**config.mk**
```make
export PLATFORM = ihp-sg13g2
export DESIGN_NAME = ps2_host_tx
export DESIGN_NICKNAME = d
export VERILOG_FILES = /design/src/rtl/ps2_host_tx.sv
export SDC_FILE = /design/constraint.sdc
export NUM_CORES = 1
export LEC_CHECK = 0
export BUFFER_PORTS_ARGS = -buffer_cell sg13g2_buf_2
export CAP_MARGIN = 20
export CORE_MARGIN = 18
export CORE_UTILIZATION = 35
export CTS_CLUSTER_SIZE = 6
export DETAILED_ROUTE_END_ITERATION = 8
export GPL_TIMING_DRIVEN = 0
export PLACE_DENSITY_LB_ADDON = 0.3
export SETUP_SLACK_MARGIN = 0.05
export SLEW_MARGIN = 10
export SYNTH_ARGS = -nofsm -noshare
export SYNTH_HDL_FRONTEND = slang
export SYNTH_SLANG_ARGS = --single-unit
```
**constraint.sdc**
```tcl
create_clock -name fclk -period 2 [get_ports fclk]
set_clock_uncertainty 0.15 [all_clocks]
set_input_delay 0.6 -clock fclk [delete_from_list [all_inputs] [get_ports fclk]]
set_output_delay 0.6 -clock fclk [all_outputs]
set_load 0.02 [all_outputs]
```
**src/rtl/ps2_host_tx.sv**
```systemverilog
// ps2_host_tx: PS/2 host-to-device transmitter.
// Sends one command byte (start, 8 data bits LSB first, odd parity, stop) to
// the keyboard over the shared open-drain clock/data lines, then checks the
// device ACK bit. Lines are only ever pulled low through the *_oe outputs.
//
// Ports:
//   fclk     in   system clock
//   rst      in   asynchronous active-low reset
//   clkin    in   PS/2 clock pad readback (asynchronous)
//   datain   in   PS/2 data pad readback (asynchronous)
//   clk_oe   out  1 = pull PS/2 clock low
//   data_oe  out  1 = pull PS/2 data low
//   wr       in   one-cycle write strobe, accepted only while busy=0
//   wdata    in   command byte, sampled when wr is accepted
//   busy     out  transfer in progress
//   done     out  one-cycle pulse at end of transfer
//   err      out  1 = last transfer timed out or was not ACKed
//
// state     | meaning
// ----------+----------------------------------------------------------
// IDLE      | lines released, waiting for wr
// INHIBIT   | clock held low to abort any device transmission
// RTS       | clock and data low (request-to-send, start bit on data)
// SEND      | clock released; shift bits out on device falling edges
// ACK       | wait for next falling edge and sample the device ACK
// WAIT_IDLE | wait for both lines high for 2 cycles, then finish
module ps2_host_tx #(
  parameter int INHIBIT_CYCLES = 5000,
  parameter int RTS_CYCLES     = 8,
  parameter int TIMEOUT_CYCLES = 1000000
) (
  input  logic       fclk,
  input  logic       rst,
  input  logic       clkin,
  input  logic       datain,
  output logic       clk_oe,
  output logic       data_oe,
  input  logic       wr,
  input  logic [7:0] wdata,
  output logic       busy,
  output logic       done,
  output logic       err
);

  // One down-counter serves the inhibit, RTS and timeout phases.
  localparam int MAX_A = (INHIBIT_CYCLES > RTS_CYCLES) ? INHIBIT_CYCLES : RTS_CYCLES;
  localparam int MAX_C = (MAX_A > TIMEOUT_CYCLES) ? MAX_A : TIMEOUT_CYCLES;
  localparam int CW    = $clog2(MAX_C + 1);

  typedef enum logic [2:0] {
    ST_IDLE,
    ST_INHIBIT,
    ST_RTS,
    ST_SEND,
    ST_ACK,
    ST_WAIT_IDLE
  } state_t;

  state_t        state_q;
  logic [CW-1:0] cnt_q;
  logic [9:0]    sh_q;
  logic [3:0]    bitcnt_q;
  logic          idle_q;
  logic          clk_oe_q, data_oe_q, busy_q, done_q, err_q;
  logic          clk_s1_q, clk_s2_q, clk_prev_q;
  logic          data_s1_q, data_s2_q;

  logic fall;
  logic in_xfer;
  logic timeout_hit;

  assign fall        = clk_prev_q & ~clk_s2_q;
  assign in_xfer     = (state_q == ST_SEND) || (state_q == ST_ACK) || (state_q == ST_WAIT_IDLE);
  assign timeout_hit = in_xfer && (cnt_q == '0);

  // Synchronizers reset to 1 (idle-high lines) so no false edge follows reset.
  always_ff @(posedge fclk or negedge rst) begin
    if (!rst) begin
      clk_s1_q   <= 1'b1;
      clk_s2_q   <= 1'b1;
      clk_prev_q <= 1'b1;
      data_s1_q  <= 1'b1;
      data_s2_q  <= 1'b1;
    end else begin
      clk_s1_q   <= clkin;
      clk_s2_q   <= clk_s1_q;
      clk_prev_q <= clk_s2_q;
      data_s1_q  <= datain;
      data_s2_q  <= data_s1_q;
    end
  end

  always_ff @(posedge fclk or negedge rst) begin
    if (!rst) begin
      state_q   <= ST_IDLE;
      cnt_q     <= '0;
      sh_q      <= '0;
      bitcnt_q  <= '0;
      idle_q    <= 1'b0;
      clk_oe_q  <= 1'b0;
      data_oe_q <= 1'b0;
      busy_q    <= 1'b0;
      done_q    <= 1'b0;
      err_q     <= 1'b0;
    end else begin
      done_q <= 1'b0;
      if (timeout_hit) begin
        clk_oe_q  <= 1'b0;
        data_oe_q <= 1'b0;
        err_q     <= 1'b1;
        done_q    <= 1'b1;
        state_q   <= ST_IDLE;
      end else begin
        case (state_q)
          ST_IDLE: begin
            clk_oe_q  <= 1'b0;
            data_oe_q <= 1'b0;
            // busy is still 1 in the done cycle, so a wr there is ignored.
            if (wr && !busy_q) begin
              sh_q     <= {1'b1, ~^wdata, wdata};
              err_q    <= 1'b0;
              busy_q   <= 1'b1;
              clk_oe_q <= 1'b1;
              cnt_q    <= CW'(INHIBIT_CYCLES - 1);
              state_q  <= ST_INHIBIT;
            end else begin
              busy_q <= 1'b0;
            end
          end
          ST_INHIBIT: begin
            if (cnt_q == '0) begin
              data_oe_q <= 1'b1;
              cnt_q     <= CW'(RTS_CYCLES - 1);
              state_q   <= ST_RTS;
            end else begin
              cnt_q <= cnt_q - 1'b1;
            end
          end
          ST_RTS: begin
            if (cnt_q == '0) begin
              clk_oe_q <= 1'b0;
              bitcnt_q <= '0;
              cnt_q    <= CW'(TIMEOUT_CYCLES - 1);
              state_q  <= ST_SEND;
            end else begin
              cnt_q <= cnt_q - 1'b1;
            end
          end
          ST_SEND: begin
            cnt_q <= cnt_q - 1'b1;
            if (fall) begin
              data_oe_q <= ~sh_q[0];
              sh_q      <= {1'b0, sh_q[9:1]};
              bitcnt_q  <= bitcnt_q + 1'b1;
              if (bitcnt_q == 4'd9) begin
                state_q <= ST_ACK;
              end
            end
          end
          ST_ACK: begin
            cnt_q <= cnt_q - 1'b1;
            if (fall) begin
              err_q   <= data_s2_q;
              idle_q  <= 1'b0;
              state_q <= ST_WAIT_IDLE;
            end
          end
          ST_WAIT_IDLE: begin
            cnt_q <= cnt_q - 1'b1;
            if (clk_s2_q && data_s2_q) begin
              if (idle_q) begin
                done_q  <= 1'b1;
                state_q <= ST_IDLE;
              end else begin
                idle_q <= 1'b1;
              end
            end else begin
              idle_q <= 1'b0;
            end
          end
          default: begin
            state_q <= ST_IDLE;
          end
        endcase
      end
    end
  end

  assign clk_oe  = clk_oe_q;
  assign data_oe = data_oe_q;
  assign busy    = busy_q;
  assign done    = done_q;
  assign err     = err_q;

endmodule

```
**ihp-sg13g2_excerpts/config.mk**
```make
# Excerpt of ihp-sg13g2/config.mk
# The design's config.mk overrides what is set with ?=.
export DONT_USE_CELLS += \
sg13g2_lgcp_1 \
sg13g2_sighold \
sg13g2_slgcp_1 \
sg13g2_dfrbp_2
export IO_PLACER_V ?= Metal2
export IO_PLACER_H ?= Metal3
export MIN_ROUTING_LAYER    ?= Metal2
export MAX_ROUTING_LAYER    ?= Metal5
```
**ihp-sg13g2_excerpts/tech.lef**
```lef
# Excerpt of ihp-sg13g2/lef/sg13g2_tech.lef
LAYER Metal1
  TYPE ROUTING ;
  DIRECTION HORIZONTAL ;
  PITCH 0.42 ;
  WIDTH 0.16 ;
END Metal1
LAYER Metal2
  TYPE ROUTING ;
  DIRECTION VERTICAL ;
  PITCH 0.48 ;
  WIDTH 0.20 ;
END Metal2
LAYER Metal3
  TYPE ROUTING ;
  DIRECTION HORIZONTAL ;
  PITCH 0.42 ;
  WIDTH 0.20 ;
END Metal3
LAYER Metal4
  TYPE ROUTING ;
  DIRECTION VERTICAL ;
  PITCH 0.48 ;
  WIDTH 0.20 ;
END Metal4
LAYER Metal5
  TYPE ROUTING ;
  DIRECTION HORIZONTAL ;
  PITCH 0.42 ;
  WIDTH 0.20 ;
END Metal5
# Excerpt of ihp-sg13g2/lef/sg13g2_stdcell.lef
SITE CoreSite
  CLASS CORE ;
  SIZE 0.48 BY 3.78 ;
END CoreSite
```
**ihp-sg13g2_excerpts/setRC.tcl**
```tcl
# Excerpt of ihp-sg13g2/setRC.tcl
# kohm/um and pF/um, for estimates until the routed wires are extracted.
set_layer_rc -layer Metal2 -resistance 2.53519E-03 -capacitance 1.69121E-04
set_layer_rc -layer Metal3 -resistance 1.54329E-03 -capacitance 1.82832E-04
set_layer_rc -layer Metal4 -resistance 6.31424E-04 -capacitance 1.66454E-04
set_layer_rc -layer Metal5 -resistance 6.84051E-04 -capacitance 8.57431E-05
set_wire_rc -signal -resistance 2.07259E-03 -capacitance 1.73072E-04
set_wire_rc -clock -resistance 2.48603E-03 -capacitance 1.44812E-04
```
**ihp-sg13g2_excerpts/cells.lib**
```liberty
/* Excerpt of the cell library that the flow read, with its values unchanged. It holds, for a
   selection of cell families, the type with the most total area after synthesis of run 1. Some
   cells of the worst setup path after layout of run 1 are included. Delay tables are given for some
   arcs of that path. Other cells, attributes and tables are omitted. */
/* ihp-sg13g2/lib/sg13g2_stdcell_typ_1p20V_25C.lib */
library (sg13g2_stdcell_typ_1p20V_25C) {
  delay_model : table_lookup;
  capacitive_load_unit (1,pf);
  leakage_power_unit : "1pW";
  time_unit : "1ns";
  voltage_unit : "1V";
  nom_temperature : 25;
  nom_voltage : 1.2;
  operating_conditions (sg13g2_stdcell_typ_1p20V_25C) {
    process : 1;
    temperature : 25;
    voltage : 1.2;
  }
  lu_table_template (TIMING_DELAY_7x7ds1) {
    variable_1 : input_net_transition;
    variable_2 : total_output_net_capacitance;
  }
  cell (sg13g2_and2_1) {
    area : 9.072;
    pin (X) {
      direction : "output";
      function : "(A*B)";
      max_capacitance : 0.3;
      timing () {
        related_pin : "B";
        timing_sense : positive_unate;
        timing_type : combinational;
        cell_fall (TIMING_DELAY_7x7ds1) {
          index_1 ("0.0186, 0.0966, 0.174, 0.3294, 0.6408, 1.263, 2.5074");
          index_2 ("0.001, 0.0234, 0.039, 0.0648, 0.108, 0.18, 0.3");
          values ( \
            "0.0614448, 0.117965, 0.153018, 0.210706, 0.306659, 0.466508, 0.732921", \
            "0.0973659, 0.155017, 0.190214, 0.247848, 0.344, 0.503835, 0.770086", \
            "0.120862, 0.179861, 0.215178, 0.272913, 0.36892, 0.528953, 0.795142", \
            "0.154212, 0.216689, 0.252002, 0.309939, 0.406068, 0.566132, 0.832455", \
            "0.199945, 0.269128, 0.304506, 0.362277, 0.458214, 0.618285, 0.88465", \
            "0.256306, 0.336777, 0.373573, 0.431159, 0.526749, 0.68673, 0.952606", \
            "0.325908, 0.424188, 0.463893, 0.524454, 0.62005, 0.77953, 1.04597" \
          );
        }
      }
    }
    pin (A) {
      direction : "input";
      capacitance : 0.00254256;
      rise_capacitance : 0.00254437;
      fall_capacitance : 0.00254074;
    }
    pin (B) {
      direction : "input";
      capacitance : 0.00253612;
      rise_capacitance : 0.0025895;
      fall_capacitance : 0.00248274;
    }
  }
  cell (sg13g2_buf_2) {
    area : 9.072;
    pin (X) {
      direction : "output";
      function : "A";
      max_capacitance : 0.6;
      timing () {
        related_pin : "A";
        timing_sense : positive_unate;
        timing_type : combinational;
        cell_fall (TIMING_DELAY_7x7ds1) {
          index_1 ("0.0186, 0.0966, 0.174, 0.3294, 0.6408, 1.263, 2.5074");
          index_2 ("0.001, 0.0468, 0.078, 0.1296, 0.216, 0.36, 0.6");
          values ( \
            "0.0610477, 0.122568, 0.157706, 0.215185, 0.311077, 0.470558, 0.736255", \
            "0.0973287, 0.160149, 0.195372, 0.252816, 0.348678, 0.508213, 0.773823", \
            "0.121182, 0.185907, 0.221283, 0.278717, 0.374545, 0.533945, 0.799671", \
            "0.154834, 0.224317, 0.259635, 0.317004, 0.4127, 0.572011, 0.837483", \
            "0.200369, 0.278554, 0.314848, 0.371552, 0.466412, 0.625818, 0.890958", \
            "0.25536, 0.348347, 0.386094, 0.442896, 0.537948, 0.696205, 0.961124", \
            "0.323575, 0.436744, 0.478766, 0.539276, 0.635419, 0.794093, 1.05872" \
          );
        }
      }
    }
    pin (A) {
      direction : "input";
      capacitance : 0.00261926;
      rise_capacitance : 0.002663;
      fall_capacitance : 0.00257552;
    }
  }
  cell (sg13g2_dfrbpq_1) {
    area : 48.9888;
    cell_leakage_power : 510.516;
    pin (Q) {
      direction : "output";
      function : "IQ";
      max_capacitance : 0.3;
    }
    pin (CLK) {
      direction : "input";
      capacitance : 0.00276968;
      rise_capacitance : 0.00296935;
      fall_capacitance : 0.00253673;
    }
    pin (D) {
      direction : "input";
      capacitance : 0.00141962;
      rise_capacitance : 0.00140953;
      fall_capacitance : 0.00142972;
    }
    pin (RESET_B) {
      direction : "input";
      capacitance : 0.00508666;
      rise_capacitance : 0.00509659;
      fall_capacitance : 0.00507838;
    }
    ff (IQ,IQN) {
      clear : "RESET_B'";
      clocked_on : "CLK";
      next_state : "D";
    }
  }
  cell (sg13g2_mux2_1) {
    area : 18.144;
    cell_leakage_power : 246.339;
    pin (X) {
      direction : "output";
      function : "(!S*A0)+(S*A1)";
      max_capacitance : 0.3;
    }
    pin (A0) {
      direction : "input";
      capacitance : 0.00278055;
      rise_capacitance : 0.00282301;
      fall_capacitance : 0.00273808;
    }
    pin (A1) {
      direction : "input";
      capacitance : 0.00288461;
      rise_capacitance : 0.0029269;
      fall_capacitance : 0.00284232;
    }
    pin (S) {
      direction : "input";
      capacitance : 0.00505031;
      rise_capacitance : 0.00509659;
      fall_capacitance : 0.00500403;
    }
  }
  cell (sg13g2_nor2_1) {
    area : 7.2576;
    cell_leakage_power : 82.9235;
    pin (Y) {
      direction : "output";
      function : "!(A+B)";
      max_capacitance : 0.3;
    }
    pin (A) {
      direction : "input";
      capacitance : 0.00304068;
      rise_capacitance : 0.00301218;
      fall_capacitance : 0.00306918;
    }
    pin (B) {
      direction : "input";
      capacitance : 0.00291906;
      rise_capacitance : 0.00299277;
      fall_capacitance : 0.00284534;
    }
  }
  cell (sg13g2_nor4_2) {
    area : 21.7728;
    pin (Y) {
      direction : "output";
      function : "!(A+B+C+D)";
      max_capacitance : 0.6;
      timing () {
        related_pin : "B";
        timing_sense : negative_unate;
        timing_type : combinational;
        cell_rise (TIMING_DELAY_7x7ds1) {
          index_1 ("0.0186, 0.0966, 0.174, 0.3294, 0.6408, 1.263, 2.5074");
          index_2 ("0.001, 0.0468, 0.078, 0.1296, 0.216, 0.36, 0.6");
          values ( \
            "0.106402, 0.381209, 0.565723, 0.870422, 1.38039, 2.23012, 3.64633", \
            "0.131772, 0.407908, 0.592791, 0.898184, 1.40872, 2.25888, 3.6756", \
            "0.148284, 0.429142, 0.614416, 0.91995, 1.43094, 2.28123, 3.69725", \
            "0.171035, 0.469407, 0.655678, 0.961455, 1.47611, 2.32276, 3.73989", \
            "0.198486, 0.541047, 0.735455, 1.04524, 1.55715, 2.40812, 3.82583", \
            "0.229612, 0.652975, 0.869757, 1.19948, 1.724, 2.5772, 3.99471", \
            "0.283305, 0.82364, 1.08197, 1.45514, 2.02385, 2.90841, 4.33699" \
          );
        }
      }
    }
    pin (A) {
      direction : "input";
      capacitance : 0.00575888;
      rise_capacitance : 0.00569235;
      fall_capacitance : 0.0058254;
    }
    pin (B) {
      direction : "input";
      capacitance : 0.00571716;
      rise_capacitance : 0.00569981;
      fall_capacitance : 0.0057345;
    }
    pin (C) {
      direction : "input";
      capacitance : 0.00567206;
      rise_capacitance : 0.00570015;
      fall_capacitance : 0.00564397;
    }
    pin (D) {
      direction : "input";
      capacitance : 0.00553397;
      rise_capacitance : 0.00571868;
      fall_capacitance : 0.00534926;
    }
  }
  cell (sg13g2_o21ai_1) {
    area : 9.072;
    cell_leakage_power : 126.64;
    pin (Y) {
      direction : "output";
      function : "!((A1+A2)*B1)";
      max_capacitance : 0.3;
    }
    pin (A1) {
      direction : "input";
      capacitance : 0.00337155;
      rise_capacitance : 0.00346418;
      fall_capacitance : 0.00327892;
    }
    pin (A2) {
      direction : "input";
      capacitance : 0.0033406;
      rise_capacitance : 0.00352754;
      fall_capacitance : 0.00315366;
    }
    pin (B1) {
      direction : "input";
      capacitance : 0.00320963;
      rise_capacitance : 0.00329962;
      fall_capacitance : 0.00311964;
    }
  }
}
```
# == Cells and area after synthesis of run 1, for the excerpt's cell types ==
# synth_cell_usage
cell,count,total_area_um2
dfrbpq_1,48,2351.5
mux2_1,21,381.0
o21ai_1,40,362.9
nor2_1,24,174.2
and2_1,4,36.3
nor4_2,1,21.8
buf_2,2,18.1
other types (22),139,1353.2
all cells,279,4699.0

# == Slew, load and delay along the final worst setup path of run 1 ==
# Loads are pin plus wire capacitance. Wire resistance can move a delay away from a plain table lookup.
# layout_path_start
path_kind,reg-to-reg
launch_clk_at_ns,0.2315
# layout_arcs
cell,arc,edge_in_out,input_wire_delay_ns,in_slew_ns,fanout,load_pF,arc_delay_ns,t_out_ns
dfrbpq_1,CLK -> Q,rise -> fall,0.0000,0.0460,4,0.0224,0.2196,0.4511
nor4_2,B -> Y,fall -> rise,0.0004,0.0762,2,0.0091,0.1740,0.6255
buf_1,A -> X,rise -> rise,0.0000,0.1395,7,0.0293,0.1773,0.8028
nand3_1,A -> Y,rise -> fall,0.0006,0.1256,1,0.0045,0.0998,0.9032
buf_2,A -> X,fall -> fall,0.0000,0.0771,8,0.0365,0.1363,1.0396
nor3_2,C -> Y,fall -> rise,0.0006,0.0686,8,0.0420,0.2498,1.2899
nand3_1,C -> Y,rise -> fall,0.0011,0.3017,4,0.0170,0.2395,1.5305
and2_1,B -> X,fall -> fall,0.0002,0.1828,1,0.0044,0.1316,1.6623
mux2_1,A0 -> X,fall -> fall,0.0000,0.0292,1,0.0034,0.1096,1.7719
# layout_path_end
t_arrival_ns,1.7720
required_time_ns,1.9702
path_slack_ns,0.1983

==> impl_metrics.env, run 1 <==
export IMPL_status="complete, no violations"
export IMPL_cpMaxStageDelayCell="nor3_2"
export IMPL_grt_pass1_vias=2252
export IMPL_min_path_cells=0
export IMPL_rr_worst_depth=8
export IMPL_p_leak_nw=514
export IMPL_drtIter0Drc=148
export IMPL_pin_count=18
export IMPL_grt_pass1_wl_um=14000
export IMPL_cp_arrival_ns=1.77
export IMPL_grt_use_total=0.0520
export IMPL_utilization=0.396
export IMPL_clkTransAtPathRegs_ns=0.05
export IMPL_netSwitchingPower_uw=680
export IMPL_core_area_um2=13100
export IMPL_rsz0062_at_grt="false"
export IMPL_antenna_found_initial=0
export IMPL_synth_compound_area_frac=0.162
export IMPL_peakVddDrop_mv=3.91
export IMPL_synth_simple_area_share=0.194
export IMPL_wl_metal2_um=4640
export IMPL_setup_viol=0
export IMPL_intPower_mw=2.00
export IMPL_final_nets=339
export IMPL_powerDensity_nw_per_um2=519
export IMPL_min_path_type="reg2reg"
export IMPL_drive_gt1_frac=0.136
export IMPL_antenna_cells=0
export IMPL_r2r_end="bitcnt_q[3]$_DFFE_PN0P_"
export IMPL_route_metal3_wl_um=3660
export IMPL_cts_sinks=48
export IMPL_worst_pin_slew_ns=0.304
export IMPL_fanout_violations=0
export IMPL_first_pass_iters=4
export IMPL_cts_buffer_depth=2
export IMPL_slew_headroom=0.879
export IMPL_taps=0
export IMPL_required_ns=1.97
export IMPL_cp_start_kind="register"
export IMPL_max_freq_ghz=0.555
export IMPL_syn_num_nets=292
export IMPL_slew_violations=0
export IMPL_p_clk_frac=0.141
export IMPL_wirelength_um=8410
export IMPL_avgViaCountPerCell=6.65
export IMPL_yosys_warnings=1
export IMPL_crit_buf_inv=2
export IMPL_overflow=0
export IMPL_r2r_start="cnt_q[1]$_DFFE_PN0P_"
export IMPL_cp_startpoint="cnt_q[1]$_DFFE_PN0P_"
export IMPL_wl_per_cell_um=26.0
export IMPL_maxCapViolCount=0
export IMPL_path_cells="nor4_2, buf_1, nand3_1, buf_2, nor3_2, nand3_1, and2_1, mux2_1"
export IMPL_port_buffer_count=17
export IMPL_muxShareOfSynthArea=0.0811
export IMPL_tritoncts="built"
export IMPL_swShare=0.254
export IMPL_yosysTopAreaCell="dfrbpq_1"
export IMPL_power_frac_seq=0.621
export IMPL_syn_area_per_cell_um2=16.8
export IMPL_r2r_slack_ns=0.20
export IMPL_synthCells=279
export IMPL_synthXorXnorAreaFrac=0.0216
export IMPL_cts_root_buf="buf_4"
export IMPL_synth_seq_cells=48
export IMPL_synth_area_leaders="dfrbpq_1, mux2_1, o21ai_1"
export IMPL_rows=30
export IMPL_worst_hold_slack_ns=0.0492
export IMPL_vias=2153
export IMPL_crit_path_frequent_cell="nand3_1"
export IMPL_htreeDepth=3
export IMPL_place_congestion=0.464
export IMPL_initial_utilization=0.360
export IMPL_cts_buffers_inserted=9
export IMPL_grt_max_degree=9
export IMPL_dieHeight_um=152
export IMPL_worstSetupEndpoint="bitcnt_q[3]$_DFFE_PN0P_"
export IMPL_die_area_um2=23100
export IMPL_timing_final_crit_period_ns=1.80
export IMPL_critical_path_max_stage_delay_ns=0.25
export IMPL_finalCritPeriodShare=0.901
export IMPL_critPathMaxFanout=8
export IMPL_drc=0
export IMPL_clock_latency_ns=0.24
export IMPL_areaGrowthSynthToFinish_pct=10.0
export IMPL_synthDistinctLibCells=29
export IMPL_cp_num_cells=8
export IMPL_ys_seq_area_frac=0.500
export IMPL_crit_type="reg2reg"
export IMPL_synth_comb_area_leader="simple AND/OR/NAND/NOR gates"
export IMPL_wl_metal4_um=106
export IMPL_path_delay_family="simple AND/OR/NAND/NOR gates"
export IMPL_hold_viol=0
export IMPL_syn_area_um2=4700
export IMPL_die_w_um=152
export IMPL_yosys_area_top_type_share=0.500
export IMPL_power_frac_comb=0.239
export IMPL_hpwl_um=6330
export IMPL_setup_worst_path_end_class="register"
export IMPL_drt_antenna_violating_nets=0
==> what timing repair did <==
item                       4_1_cts  5_1_grt
setup endpoints to repair       27       27
hold endpoints to repair         0        0
hold buffers                     0        0
pin swaps                        1        2
resized for setup                2        8
setup buffers                    1        1
==> worst min-delay path by stage <==
stage | from | endpoint | slack [ns]
final | data_s1_q$_DFF_PN1_ | data_s2_q$_DFF_PN1_ | 0.05
after global routing | data_s1_q$_DFF_PN1_ | data_s2_q$_DFF_PN1_ | 0.05
after CTS | data_s1_q$_DFF_PN1_ | data_s2_q$_DFF_PN1_ | 0.04
after detailed placement | data_s1_q$_DFF_PN1_ | data_s2_q$_DFF_PN1_ | 0.03
after global placement | clk_s1_q$_DFF_PN1_ | clk_s2_q$_DFF_PN1_ | 0.03
after floorplan | clk_s1_q$_DFF_PN1_ | clk_s2_q$_DFF_PN1_ | 0.03
==> stage by stage <==
stage	TNS, ns	std cells	setup WS [ns]	total power, mW	area (µm²)
5_1_grt	0	324	0.0533	2.84	5170
4_1_cts	0	323	0.0763	2.69	5120
3_3_place_gp	-0.0324	296	-0.0324	2.27	4850
2_1_floorplan	0	279	0.245	2.10	4700
6_report	0	324	0.198	2.68	5170
3_5_place_dp	-1.86	313	-0.200	2.31	4980
==> flip-flops by register name, indices dropped and copies added (netlist names) <==
name and cells:
err 1, cnt_q 20, busy 1, idle_q 1, clk_prev_q 1, clk_oe 1
bitcnt_q 4, data_s2_q 1, clk_s2_q 1, done 1, clk_s1_q 1, data_s1_q 1
state_q 3, sh_q 10, data_oe 1
==> worst reg2reg max path: cells and delay by family (launching register included) <==
kind / cells / stage delay, ns
flip-flops: 1 / 0.22
buffers and inverters: 2 / 0.32
multiplexers: 1 / 0.11
AND/OR/NAND/NOR: 5 / 0.89
==> area by class of cell <==
cell class,instances,area [µm²]
Clock buffer,9,131
Buffer,11,122
Inverter,13,72.6
Fill cell,835,7890
Multi-Input combinational cell,207,2190
Sequential cell,48,2350
Timing Repair Buffer,36,305
==> Yosys cell counts <==
cell and instances:
dfrbpq_1 48, o21ai_1 40, nor2_1 24, mux2_1 21
a21oi_1 19, nand2_1 15, inv_1 13, nand3_1 13
nor3_1 12, a21o_1 10, a22oi_1 9, xnor2_1 7
nand2b_1 6, buf_1 5, nor4_1 5, or2_1 5
and2_1 4, or3_1 4, buf_4 3, nand4_1 3
nor2b_1 3, and3_1 2, buf_2 2, buf_8 1
nand2_2 1, nand3b_1 1, nor3_2 1, nor4_2 1
or4_1 1
==> layer usage <==
metal,vias to the layer above,GRT usage,part of all wire
Metal1,1124,-,-
Metal3,26,0.0799,0.44
Metal2,1001,0.135,0.55
Metal5,-,0,0.00048
Metal4,2,0,0.013
==> power groups by stage <==
| stage | logic, mW | clock network, mW | registers, mW |
|---|---|---|---|
| final | 0.641 | 0.377 | 1.66 |
| after global routing | 0.731 | 0.422 | 1.68 |
| after CTS | 0.635 | 0.391 | 1.66 |
| after detailed placement | 0.628 | 0 | 1.68 |
| after global placement | 0.600 | 0 | 1.67 |
| after floorplan | 0.434 | 0 | 1.66 |
==> cell families after synthesis <==
family,after synthesis
DFF,48
muxes,21
xor gates and xnor gates,7
and+or+nand+nor,101
buffers and inverters,24
AOI/OAI and AO/OA,78
==> placed cells by master (no fill, tap or decap), drive strengths merged, types with 4 or more instances in the layout <==
master	n
nor3	13
nor2	24
nand2b	6
o21ai	40
xnor2	7
buf	56
dfrbpq	48
or2	5
a21o	10
nand2	16
a22oi	9
and2	4
nor4	6
mux2	21
or3	4
a21oi	19
inv	13
nand3	13
(Power assumes the default switching activity.)
==> run 2: changes to the inputs <==
Clock period 2 ns to 2.1 ns, I/O delays scaled along.
==> run 2 against run 1 <==
  * Final cell count fell by 0.31%
  * Clock-buffer cell count is the same
  * Worst setup slack gained 0.012 ns
  * Utilization is 0.25 points lower
  * Design area fell by 0.63%
  * Non-clock buffer count down 1
  * Register-to-register slack is essentially flat
  * Sequential cell count is the same
  * Die area is the same
  * Critical path type unchanged
==> impl_metrics.env, run 2 (synthesized netlist as in run 1, its figures left out) <==
export IMPL_status="complete, no violations"
export IMPL_clkTransAtPathRegs_ns=0.05
export IMPL_critPathMaxFanout=8
export IMPL_antenna_found_initial=0
export IMPL_wirelength_um=8420
export IMPL_drive_gt1_frac=0.121
export IMPL_tritoncts="built"
export IMPL_vias=2166
export IMPL_min_path_type="reg2reg"
export IMPL_setup_worst_path_end_class="register"
export IMPL_rsz0062_at_grt="false"
export IMPL_grt_use_total=0.0520
export IMPL_slew_headroom=0.826
export IMPL_taps=0
export IMPL_worst_pin_slew_ns=0.435
export IMPL_setup_viol=0
export IMPL_avgViaCountPerCell=6.71
export IMPL_cts_sinks=48
export IMPL_layout_common_cells="dfrbpq_1, o21ai_1, nor2_1"
export IMPL_wl_per_cell_um=26.1
export IMPL_stdcell_count=323
export IMPL_path_delay_family="simple AND/OR/NAND/NOR gates"
export IMPL_first_pass_iters=4
export IMPL_pre_cts_ws_ns=-0.0999
export IMPL_max_freq_ghz=0.529
export IMPL_powerDensity_nw_per_um2=497
export IMPL_fanout_violations=0
export IMPL_clock_latency_ns=0.24
export IMPL_hpwl_um=6330
export IMPL_overflow=0
export IMPL_grt_max_degree=9
export IMPL_die_w_um=152
export IMPL_regMostFlops="cnt_q"
export IMPL_layout_commonest_cell="dfrbpq_1"
export IMPL_top_regs="cnt_q x20, sh_q x10, bitcnt_q x4"
export IMPL_critical_path_max_stage_delay_ns=0.39
export IMPL_port_buffer_count=17
export IMPL_slew_violations=0
export IMPL_cp_startpoint="state_q[1]$_DFFE_PN0P_"
export IMPL_cts_root_buf="buf_4"
export IMPL_drt_antenna_violating_nets=0
export IMPL_p_leak_nw=515
export IMPL_core_area_um2=13100
export IMPL_peakVddDrop_mv=3.67
export IMPL_wl_metal4_um=177
export IMPL_crit_type="reg2reg"
export IMPL_timing_final_crit_period_ns=1.89
export IMPL_grt_pass1_vias=2252
export IMPL_final_nets=338
export IMPL_setup_slack_ns=0.210
export IMPL_grt_pass1_wl_um=14000
export IMPL_pin_count=18
export IMPL_route_metal3_wl_um=3690
export IMPL_dr_max_layer_used="Metal4"
export IMPL_cp_start_kind="register"
export IMPL_path_cells="nor3_1, a22oi_1, nand2_1, buf_4, buf_1, or2_1, o21ai_1"
export IMPL_crit_buf_inv=2
export IMPL_initial_utilization=0.360
export IMPL_hold_viol=0
export IMPL_place_congestion=0.464
export IMPL_htreeDepth=3
export IMPL_r2r_start="state_q[1]$_DFFE_PN0P_"
export IMPL_areaGrowthSynthToFinish_pct=9.31
export IMPL_die_area_um2=23100
export IMPL_min_from="data_s1_q$_DFF_PN1_"
export IMPL_cpMaxStageDelayCell="nor3_1"
export IMPL_wl_metal2_um=4560
export IMPL_antenna_cells=0
export IMPL_drc=0
export IMPL_cts_buffers_inserted=9
export IMPL_cp_arrival_ns=1.86
export IMPL_rows=30
export IMPL_cts_buffer_depth=2
export IMPL_finalCritPeriodShare=0.900
export IMPL_totalPowerFinal_mw=2.55
export IMPL_dp_cells=313
export IMPL_largest_register_ff_count=20
export IMPL_dieHeight_um=152
export IMPL_maxCapViolCount=0
export IMPL_required_ns=2.07
export IMPL_utilization=0.393
export IMPL_drtIter0Drc=146
==> run 2: worst reg2reg max path, stage delays in order (launching register included) <==
cell	delay, ns
dfrbpq_1	0.24
nor3_1	0.39
a22oi_1	0.34
nand2_1	0.14
buf_4	0.13
buf_1	0.17
or2_1	0.15
o21ai_1	0.07
==> run 2: metal layers <==
layer / GRT usage / vias up
Metal3: 0.0799 / 36
Metal1: - / 1123
Metal2: 0.135 / 1007
Metal5: 0 / -
Metal4: 0 / 0
==> run 2: final cells by class <==
type,instances,area [µm²]
Buffer,11,122
Inverter,13,70.8
Timing Repair Buffer,35,288
Fill cell,835,7930
Multi-Input combinational cell,207,2170
Sequential cell,48,2350
Clock buffer,9,131
==> run 2: worst paths after layout <==
path                                         end  slack [ns]  cells past startpoint
max                        cnt_q[14]$_DFFE_PN0P_        0.21                      7
min in group asynchronous   cnt_q[9]$_DFFE_PN0P_        0.43                      1
min reg2reg                  data_s2_q$_DFF_PN1_        0.05                      0
max reg2reg                cnt_q[14]$_DFFE_PN0P_        0.21                      7
max in group asynchronous     clk_oe$_DFFE_PN0P_        0.80                      3
min                          data_s2_q$_DFF_PN1_        0.05                      0
==> run 2: what timing repair did <==
item                       CTS  global route
setup endpoints to repair   13            25
hold buffers                 0             0
gates resized for setup      1             3
cloned                       0             0
setup buffers                1             0
pin swaps                    1             0
==> run 2: where the power goes <==
group | internal, mW | switching (mW)
Sequential | 1.49 | 0.0895
Clock | 0.158 | 0.203
Combinational | 0.247 | 0.360
Total | 1.90 | 0.652
==> run 2: through the flow <==
stage	setup TNS (ns)	hold slack (ns)	area (µm²)
finish	0	0.0493	5140
global route	0	0.0491	5140
CTS	0	0.0448	5120
detailed placement	-0.686	0.0345	4980
global placement	0	0.0349	4850
floorplan	0	0.0336	4700
==> run 3: changes to the inputs <==
Clock period 2.1 ns to 2.3 ns, I/O delays scaled along.
==> run 3 against run 2 <==
  * Sequential power down 9%
  * Via count is 1.3% higher
  * Clock power decreased by 8.9%
  * Final cell count rose by 0.93%
  * Sequential cell count did not move
  * Hold slack barely moved
  * Fmax is 7.9% lower
  * Largest cell class unchanged
  * Highest routed layer is now Metal5
==> impl_metrics.env, run 3 (synthesized netlist as in run 1, its figures left out) <==
export IMPL_swShare=0.254
export IMPL_worst_pin_slew_ns=0.400
export IMPL_netSwitchingPower_uw=592
export IMPL_cts_buffer_depth=2
export IMPL_maxCapViolCount=0
export IMPL_rows=30
export IMPL_cts_buffers_inserted=9
export IMPL_die_w_um=152
export IMPL_p_clk_frac=0.141
export IMPL_layout_common_cells="dfrbpq_1, o21ai_1, buf_1, nor2_1, mux2_1"
export IMPL_drc=0
export IMPL_cp_arrival_ns=2.02
export IMPL_taps=0
export IMPL_crit_type="reg2reg"
export IMPL_utilization=0.394
export IMPL_powerDensity_nw_per_um2=453
export IMPL_dieHeight_um=152
export IMPL_wirelength_um=8420
export IMPL_worst_hold_slack_ns=0.0492
export IMPL_power_frac_comb=0.239
export IMPL_fanout_violations=0
export IMPL_clock_latency_ns=0.24
export IMPL_r2r_slack_ns=0.25
export IMPL_top_regs="cnt_q x20, sh_q x10, bitcnt_q x4"
export IMPL_required_ns=2.27
export IMPL_power_frac_seq=0.620
export IMPL_setup_tns_final_ns=0
export IMPL_wl_per_cell_um=25.8
export IMPL_min_path_type="reg2reg"
export IMPL_port_buffer_count=17
export IMPL_slew_headroom=0.841
export IMPL_cts_root_buf="buf_4"
export IMPL_cp_start_kind="register"
export IMPL_max_freq_ghz=0.487
export IMPL_pre_cts_ws_ns=0.100
export IMPL_status="complete, no violations"
export IMPL_first_pass_iters=4
export IMPL_grt_pass1_wl_um=14000
export IMPL_setup_viol=0
export IMPL_vias=2194
export IMPL_tritoncts="built"
export IMPL_grt_use_total=0.0519
export IMPL_pin_count=18
export IMPL_regMostFlops="cnt_q"
export IMPL_slew_violations=0
export IMPL_initial_utilization=0.360
export IMPL_overflow=0
export IMPL_drive_gt1_frac=0.113
export IMPL_grt_max_degree=9
export IMPL_setup_slack_ns=0.248
export IMPL_p_leak_nw=515
export IMPL_timing_final_crit_period_ns=2.05
export IMPL_grt_pass1_vias=2250
export IMPL_largest_register_ff_count=20
export IMPL_critPathMaxFanout=8
export IMPL_place_congestion=0.464
export IMPL_peakVddDrop_mv=3.35
export IMPL_drtIter0Drc=133
export IMPL_avgViaCountPerCell=6.73
export IMPL_finalCritPeriodShare=0.892
export IMPL_layout_commonest_cell="dfrbpq_1"
export IMPL_hold_viol=0
export IMPL_core_area_um2=13100
export IMPL_drt_antenna_violating_nets=0
export IMPL_cts_hold_buffers_added=0
export IMPL_setup_worst_path_end_class="register"
export IMPL_rsz0062_at_grt="false"
export IMPL_die_area_um2=23100
export IMPL_antenna_found_initial=0
export IMPL_htreeDepth=3
export IMPL_areaGrowthSynthToFinish_pct=9.50
export IMPL_final_nets=341
export IMPL_antenna_cells=0
export IMPL_clkTransAtPathRegs_ns=0.05
export IMPL_intPower_mw=1.74
export IMPL_cts_sinks=48
export IMPL_hpwl_um=6330
==> run 3: power groups by stage <==
stage / registers (mW) / logic, mW / clock network, mW
detailed placement: 1.46 / 0.546 / 0
CTS: 1.44 / 0.550 / 0.340
floorplan: 1.45 / 0.378 / 0
global route: 1.46 / 0.634 / 0.367
global placement: 1.45 / 0.522 / 0
finish: 1.44 / 0.556 / 0.329
==> run 3: worst paths after layout <==
check	start	endpoint	depth (start not counted)
setup / recovery	cnt_q[1]$_DFFE_PN0P_	sh_q[8]$_DFFE_PN0P_	11
hold / removal	data_s1_q$_DFF_PN1_	data_s2_q$_DFF_PN1_	0
setup reg to reg	cnt_q[1]$_DFFE_PN0P_	sh_q[8]$_DFFE_PN0P_	11
hold reg to reg	data_s1_q$_DFF_PN1_	data_s2_q$_DFF_PN1_	0
max in group asynchronous	rst	clk_oe$_DFFE_PN0P_	3
min in group asynchronous	rst	cnt_q[9]$_DFFE_PN0P_	1
==> run 3: final cells by class <==
type                    instances  area (µm²)
fillers                       834        7920
flip-flops and latches         48        2350
multi-input cells             207        2160
repair buffers                 38         308
clock buffers                   9         131
plain buffers                  11         122
inverters                      13        70.8
==> run 3: timing repair <==
action / in CTS / in global routing
gates resized for setup: 0 / 2
setup endpoints to repair: 0 / 10
setup buffers: 0 / 4
==> run 3: routing by layer <==
metal / GRT usage / wire (µm) / share of wire
Metal2: 0.134 / 4500 / 0.53
Metal5: 0 / 7 / 0.00083
Metal4: 0 / 224 / 0.027
Metal3: 0.0801 / 3700 / 0.44
==> run 3: through the flow <==
stage          power, mW  cell area (µm²)  instances
6_report            2.33             5150        326
5_1_grt             2.46             5150        326
4_1_cts             2.34             5110        322
3_5_place_dp        2.01             4980        313
3_3_place_gp        1.98             4850        296
2_1_floorplan       1.83             4700        279
==> run 3: worst max-delay path: stages, from the launching register on <==
cell,delay [ns]
dfrbpq_1,0.22
nor4_2,0.26
and3_1,0.19
buf_8,0.09
nand3_1,0.08
buf_4,0.10
buf_1,0.18
inv_1,0.11
or3_1,0.12
buf_4,0.10
buf_2,0.14
mux2_1,0.19
